### src/rtl/vga_timing_gen.sv
// Pixel-clock raster timing generator: scan position, blanking, syncs and line/frame strobes.
// Optional frame counter is enabled by defining VGA_TIMING_FRAME_CNT_EN.
module vga_timing_gen #(
  parameter int H_VISIBLE   = 640,
  parameter int H_FRONT     = 16,
  parameter int H_SYNC      = 96,
  parameter int H_BACK      = 48,
  parameter int V_VISIBLE   = 480,
  parameter int V_FRONT     = 10,
  parameter int V_SYNC      = 2,
  parameter int V_BACK      = 33,
  parameter bit SYNC_ACTIVE = 1'b0
) (
  input  logic        pix_clk,
  input  logic        rst_n,
  input  logic        locked,
  output logic [9:0]  pos_h,
  output logic [9:0]  pos_v,
  output logic        blank,
  output logic        hsync,
  output logic        vsync,
  output logic        line_start,
  output logic        frame_start,
  output logic [15:0] frame_count
);

  localparam int H_TOTAL = H_VISIBLE + H_FRONT + H_SYNC + H_BACK;
  localparam int V_TOTAL = V_VISIBLE + V_FRONT + V_SYNC + V_BACK;

  localparam logic [9:0] H_LAST   = 10'(H_TOTAL - 1);
  localparam logic [9:0] V_LAST   = 10'(V_TOTAL - 1);
  localparam logic [9:0] H_VIS    = 10'(H_VISIBLE);
  localparam logic [9:0] V_VIS    = 10'(V_VISIBLE);
  localparam logic [9:0] HS_FIRST = 10'(H_VISIBLE + H_FRONT);
  localparam logic [9:0] HS_LAST  = 10'(H_VISIBLE + H_FRONT + H_SYNC - 1);
  localparam logic [9:0] VS_FIRST = 10'(V_VISIBLE + V_FRONT);
  localparam logic [9:0] VS_LAST  = 10'(V_VISIBLE + V_FRONT + V_SYNC - 1);

  logic       h_wrap;
  logic       v_wrap;
  logic       frame_wrap;
  logic [9:0] h_next;
  logic [9:0] v_next;
  logic       blank_next;
  logic       hs_next;
  logic       vs_next;

  // Decode on the next position so every registered output lines up with pos_h/pos_v.
  always_comb begin
    h_wrap     = (pos_h == H_LAST);
    v_wrap     = (pos_v == V_LAST);
    frame_wrap = h_wrap && v_wrap;
    h_next     = h_wrap ? 10'd0 : pos_h + 10'd1;
    v_next     = pos_v;
    if (h_wrap) begin
      v_next = v_wrap ? 10'd0 : pos_v + 10'd1;
    end
    blank_next = (h_next >= H_VIS) || (v_next >= V_VIS);
    hs_next    = (h_next >= HS_FIRST) && (h_next <= HS_LAST);
    vs_next    = (v_next >= VS_FIRST) && (v_next <= VS_LAST);
  end

  always_ff @(posedge pix_clk or negedge rst_n) begin
    if (!rst_n) begin
      pos_h       <= '0;
      pos_v       <= '0;
      blank       <= 1'b0;
      hsync       <= ~SYNC_ACTIVE;
      vsync       <= ~SYNC_ACTIVE;
      line_start  <= 1'b0;
      frame_start <= 1'b0;
    end else if (locked) begin
      pos_h       <= h_next;
      pos_v       <= v_next;
      blank       <= blank_next;
      hsync       <= hs_next ? SYNC_ACTIVE : ~SYNC_ACTIVE;
      vsync       <= vs_next ? SYNC_ACTIVE : ~SYNC_ACTIVE;
      line_start  <= h_wrap;
      frame_start <= frame_wrap;
    end else begin
      // Lock lost: raster freezes in place, strobes suppressed until it resumes.
      line_start  <= 1'b0;
      frame_start <= 1'b0;
    end
  end

`ifdef VGA_TIMING_FRAME_CNT_EN
  logic [15:0] frame_cnt_q;

  always_ff @(posedge pix_clk or negedge rst_n) begin
    if (!rst_n) begin
      frame_cnt_q <= '0;
    end else if (locked && frame_wrap) begin
      frame_cnt_q <= frame_cnt_q + 16'd1;
    end
  end

  assign frame_count = frame_cnt_q;
`else
  assign frame_count = '0;
`endif

endmodule
### config.mk
export PLATFORM = ihp-sg13g2
export DESIGN_NAME = vga_timing_gen
export DESIGN_NICKNAME = d
export VERILOG_FILES = /design/src/rtl/vga_timing_gen.sv
export SDC_FILE = /design/constraint.sdc
export NUM_CORES = 1
export LEC_CHECK = 0
export ABC_CLOCK_PERIOD_IN_PS = 1200
export BUFFER_PORTS_ARGS = -buffer_cell sg13g2_buf_2
export CORE_MARGIN = 17
export CORE_UTILIZATION = 30
export DETAILED_ROUTE_END_ITERATION = 12
export GPL_TIMING_DRIVEN = 1
export PLACE_DENSITY = 0.51
export SLEW_MARGIN = 25
export SYNTH_ARGS = -nofsm -noshare
export SYNTH_HDL_FRONTEND = slang
export SYNTH_SLANG_ARGS = --single-unit
### constraint.sdc
create_clock -name pix_clk -period 1.2 [get_ports pix_clk]
set_input_delay 0.24 -clock pix_clk [delete_from_list [all_inputs] [get_ports pix_clk]]
set_output_delay 0.24 -clock pix_clk [all_outputs]
set_load 0.02 [all_outputs]
==> summary.txt <==
Power
  – Power Dens Cells: 748 mW/mm2
  – Power Total: about 2.3 mW
  – VDD IR max: ~0.010 V
  – Lkg Pwr: slightly above 300 nW

Die
  – Tap Cells: 0
  – Total core area: approximately 0.0079 mm2
  – Die H: between 100 and 150 um
  – Die W: about 130 um
  – FP Rows: 23
  – Initial Utilization: 0.316
  – Ports: 44
  – Total Die Area: approximately 0.016 mm2

Clock network
  – Clk sinks: 25
  – Clock-pin slew on the worst setup and hold paths: 0.05 ns
  – # hold bufs at CTS: 0
  – Root buf cell: buf_4
  – CTS Buffer Depth: 2
  – Total CTS buffers: 5
  – TritonCTS clock tree: done
  – Htree depth: 2
  – Worst-skew pair later-pin latency: approximately 0.20 ns

GRT
  – Global-route usage over all layers: 0.0449
  – Initial antenna violation count: 0
  – Largest net degree at the start of global routing: 9
  – Global-route wire length before repair: 7.86 mm
  – Vias in the first global route: 1275
  – Total congestion overflow: 0

Route
  – DR pass1 iterations: 4
  – Via density: 5.56
  – DRT iter0 DRCs: 93
  – Vias: 1261
  – Final WL: 5.03 mm
  – Post-DR wirelength/cell: about 22 um
  – Antenna-violating nets left: 0
  – Drt drc: 0

Worst setup path
  – Crit path capture type: flip-flop
  – WS Path Type: flip-flop to flip-flop
  – CP Data Required Time: 1.26 ns
  – Reg2Reg Setup Slack: -0.008 ns
  – CP Data Arrival Time: around 1.3 ns
  – Critical path fanouts, max: 3
  – Nature of the critical path startpoint: flip-flop

Final layout
  – Fin nets: roughly 230
  – Antenna cells: 0
  – Fraction of layout cells with a size suffix above 1: 0.233
  – Area grow syn2layout: 25.1%
  – Final Util: 0.395

Placed design
  – I/O Buffers: 27
  – Dpl hpwl: roughly 4 mm
  – Setup Slack @ Placement: -0.00424 ns
  – Routability cong.: between 0.5 and 0.6

STA
  – Worst rel slew slack: 0.917
  – Fmax: between 0.8 and 0.9 GHz
  – Final setup violation count: 2
  – Clk_skew: around 0.009 ns
  – Max-fanout violation count: 0
  – RSZ-0062 raised after global routing: true
  – Setup slack after layout: -0.00837 ns
  – Fin crit share: 1.01
  – Post-route minimum period: roughly 1.2 ns
  – Max Slew Vio Count: 0
  – Hold Vio Cnt, Final: 0
  – Worst slew pin tran: roughly 0.21 ns

Job
  – Max_cap viols: 0

Synth
  – Yosys warns: 1
  – Top-area cell type share of the netlist area: 0.492
  – Synth Instances: between 150 and 200
  – Primary FF master, synth: dfrbpq_1
  – Most common library cells after synthesis: dfrbpq_1 (25), buf_1 (17), nand2_1 (14), o21ai_1 (14), nor2_1 (13)
  – Seq/Total Area, Yosys: 0.492
  – Most common cell in the synthesized netlist: dfrbpq_1
  – Cell Area, Synth: roughly 0.0025 mm2
  – Unique masters post-synth: 30
  – Top cells by area, synth: dfrbpq_1 (49%), xnor2_1 (5.2%), o21ai_1 (5.1%)
  – Avg Inst Size Synth: 15.8 um2
  – Seq cells post-synth: 25
  – Synth area leader: dfrbpq_1

Status
  – Failing checks: setup timing
  – Status: finished, violations left

Min path
  – Hold Path Class: input pin to async pin
[per-stage QoR]
stage                     hold WS (ns)  instance area (um2)  setup TNS [ns]  cells
after floorplan                  0.263                 2630         -0.0750    173
after global placement           0.286                 2930               0    211
after detailed placement         0.282                 2930        -0.00424    211
after CTS                        0.234                 3030        -0.00330    220
after global routing             0.223                 3110          -0.967    227
final                            0.236                 3110         -0.0111    227
[state kept, by name, summed over array words and instances, names as in the netlist]
register / flops
blank: 1
pos_v: 10
frame_start: 1
line_start: 1
hsync: 1
vsync: 1
pos_h: 10
[layer usage]
metal	track usage	routed length [um]	up-vias
Metal1	-	-	662
Metal2	0.116	2670	575
Metal3	0.0697	2210	24
Metal4	0	143	0
Metal5	0	0	-
[critical path, cell delays in order, from the launching register on]
cell	delay [ns]
dfrbpq_2	0.19
nand3_1	0.11
buf_1	0.10
nor4_2	0.16
buf_1	0.10
nor2b_2	0.10
mux2_2	0.13
nand4_1	0.09
o21ai_1	0.09
[worst paths after layout]
kind                                              to  cells after the start                  from
worst min-delay path            pos_h[0]$_DFFE_PN0P_                      1                 rst_n
worst max register to register     vsync$_DFFE_PN1P_                      8  pos_h[2]$_DFFE_PN0P_
worst max-delay path               vsync$_DFFE_PN1P_                      8  pos_h[2]$_DFFE_PN0P_
min in group pix_clk               vsync$_DFFE_PN1P_                      2     vsync$_DFFE_PN1P_
max in group asynchronous       line_start$_DFF_PN0_                      3                 rst_n
worst min register to register     vsync$_DFFE_PN1P_                      2     vsync$_DFFE_PN1P_
[logic make-up (layout without fill, tap and decap cells)]
family | Yosys count | after routing | synth area share
simple gates | 65 | 65 | 0.243
buf+inv | 30 | 84 | 0.0867
flops | 25 | 25 | 0.492
compound gates | 22 | 22 | 0.0852
xor+xnor | 14 | 14 | 0.0816
other cells | 1 | 16 | 0.00292
mux | 1 | 1 | 0.00802
[area by class of cell]
type	count	area [um2]
clock buffer	5	72.6
clock inverter	3	16.3
timing repair buffer	65	557
fill	509	4770
inverter	11	65.3
tie	16	116
multi-input combinational	102	1050
sequential	25	1230
[report_power, final]
group          switching, mW  internal [mW]
Sequential            0.0478           1.33
Clock                  0.185          0.162
Combinational          0.370          0.235
Total                  0.603           1.73
[cell usage in the layout (no fill, tap or decap), types with 2 or more instances in the layout]
cell type  synthesis  final
inv_1             11     13
nor2b_1            2      2
buf_4              0      7
tielo              1     16
or2_1              3      3
xnor2_1            9      9
nand4_1            7      7
nor3_1             6      6
nor2_1            13     11
xor2_1             5      5
buf_1             17     32
dfrbpq_2           0      5
dfrbpq_1          25     20
nand2_1           14     14
nand3_1            8      8
nor2_2             0      2
buf_2              1     30
a22oi_1            2      2
nand3b_1           2      2
o21ai_1           14     14
a21oi_1            4      4
nor2b_2            2      2
[repair_timing]
action | in CTS | in global routing
setup endpoints to repair | 3 | 12
pin swaps | 2 | 6
setup buffers | 1 | 7
gates cloned | 0 | 0
resized for setup | 2 | 5
(Power assumes the default switching activity.)
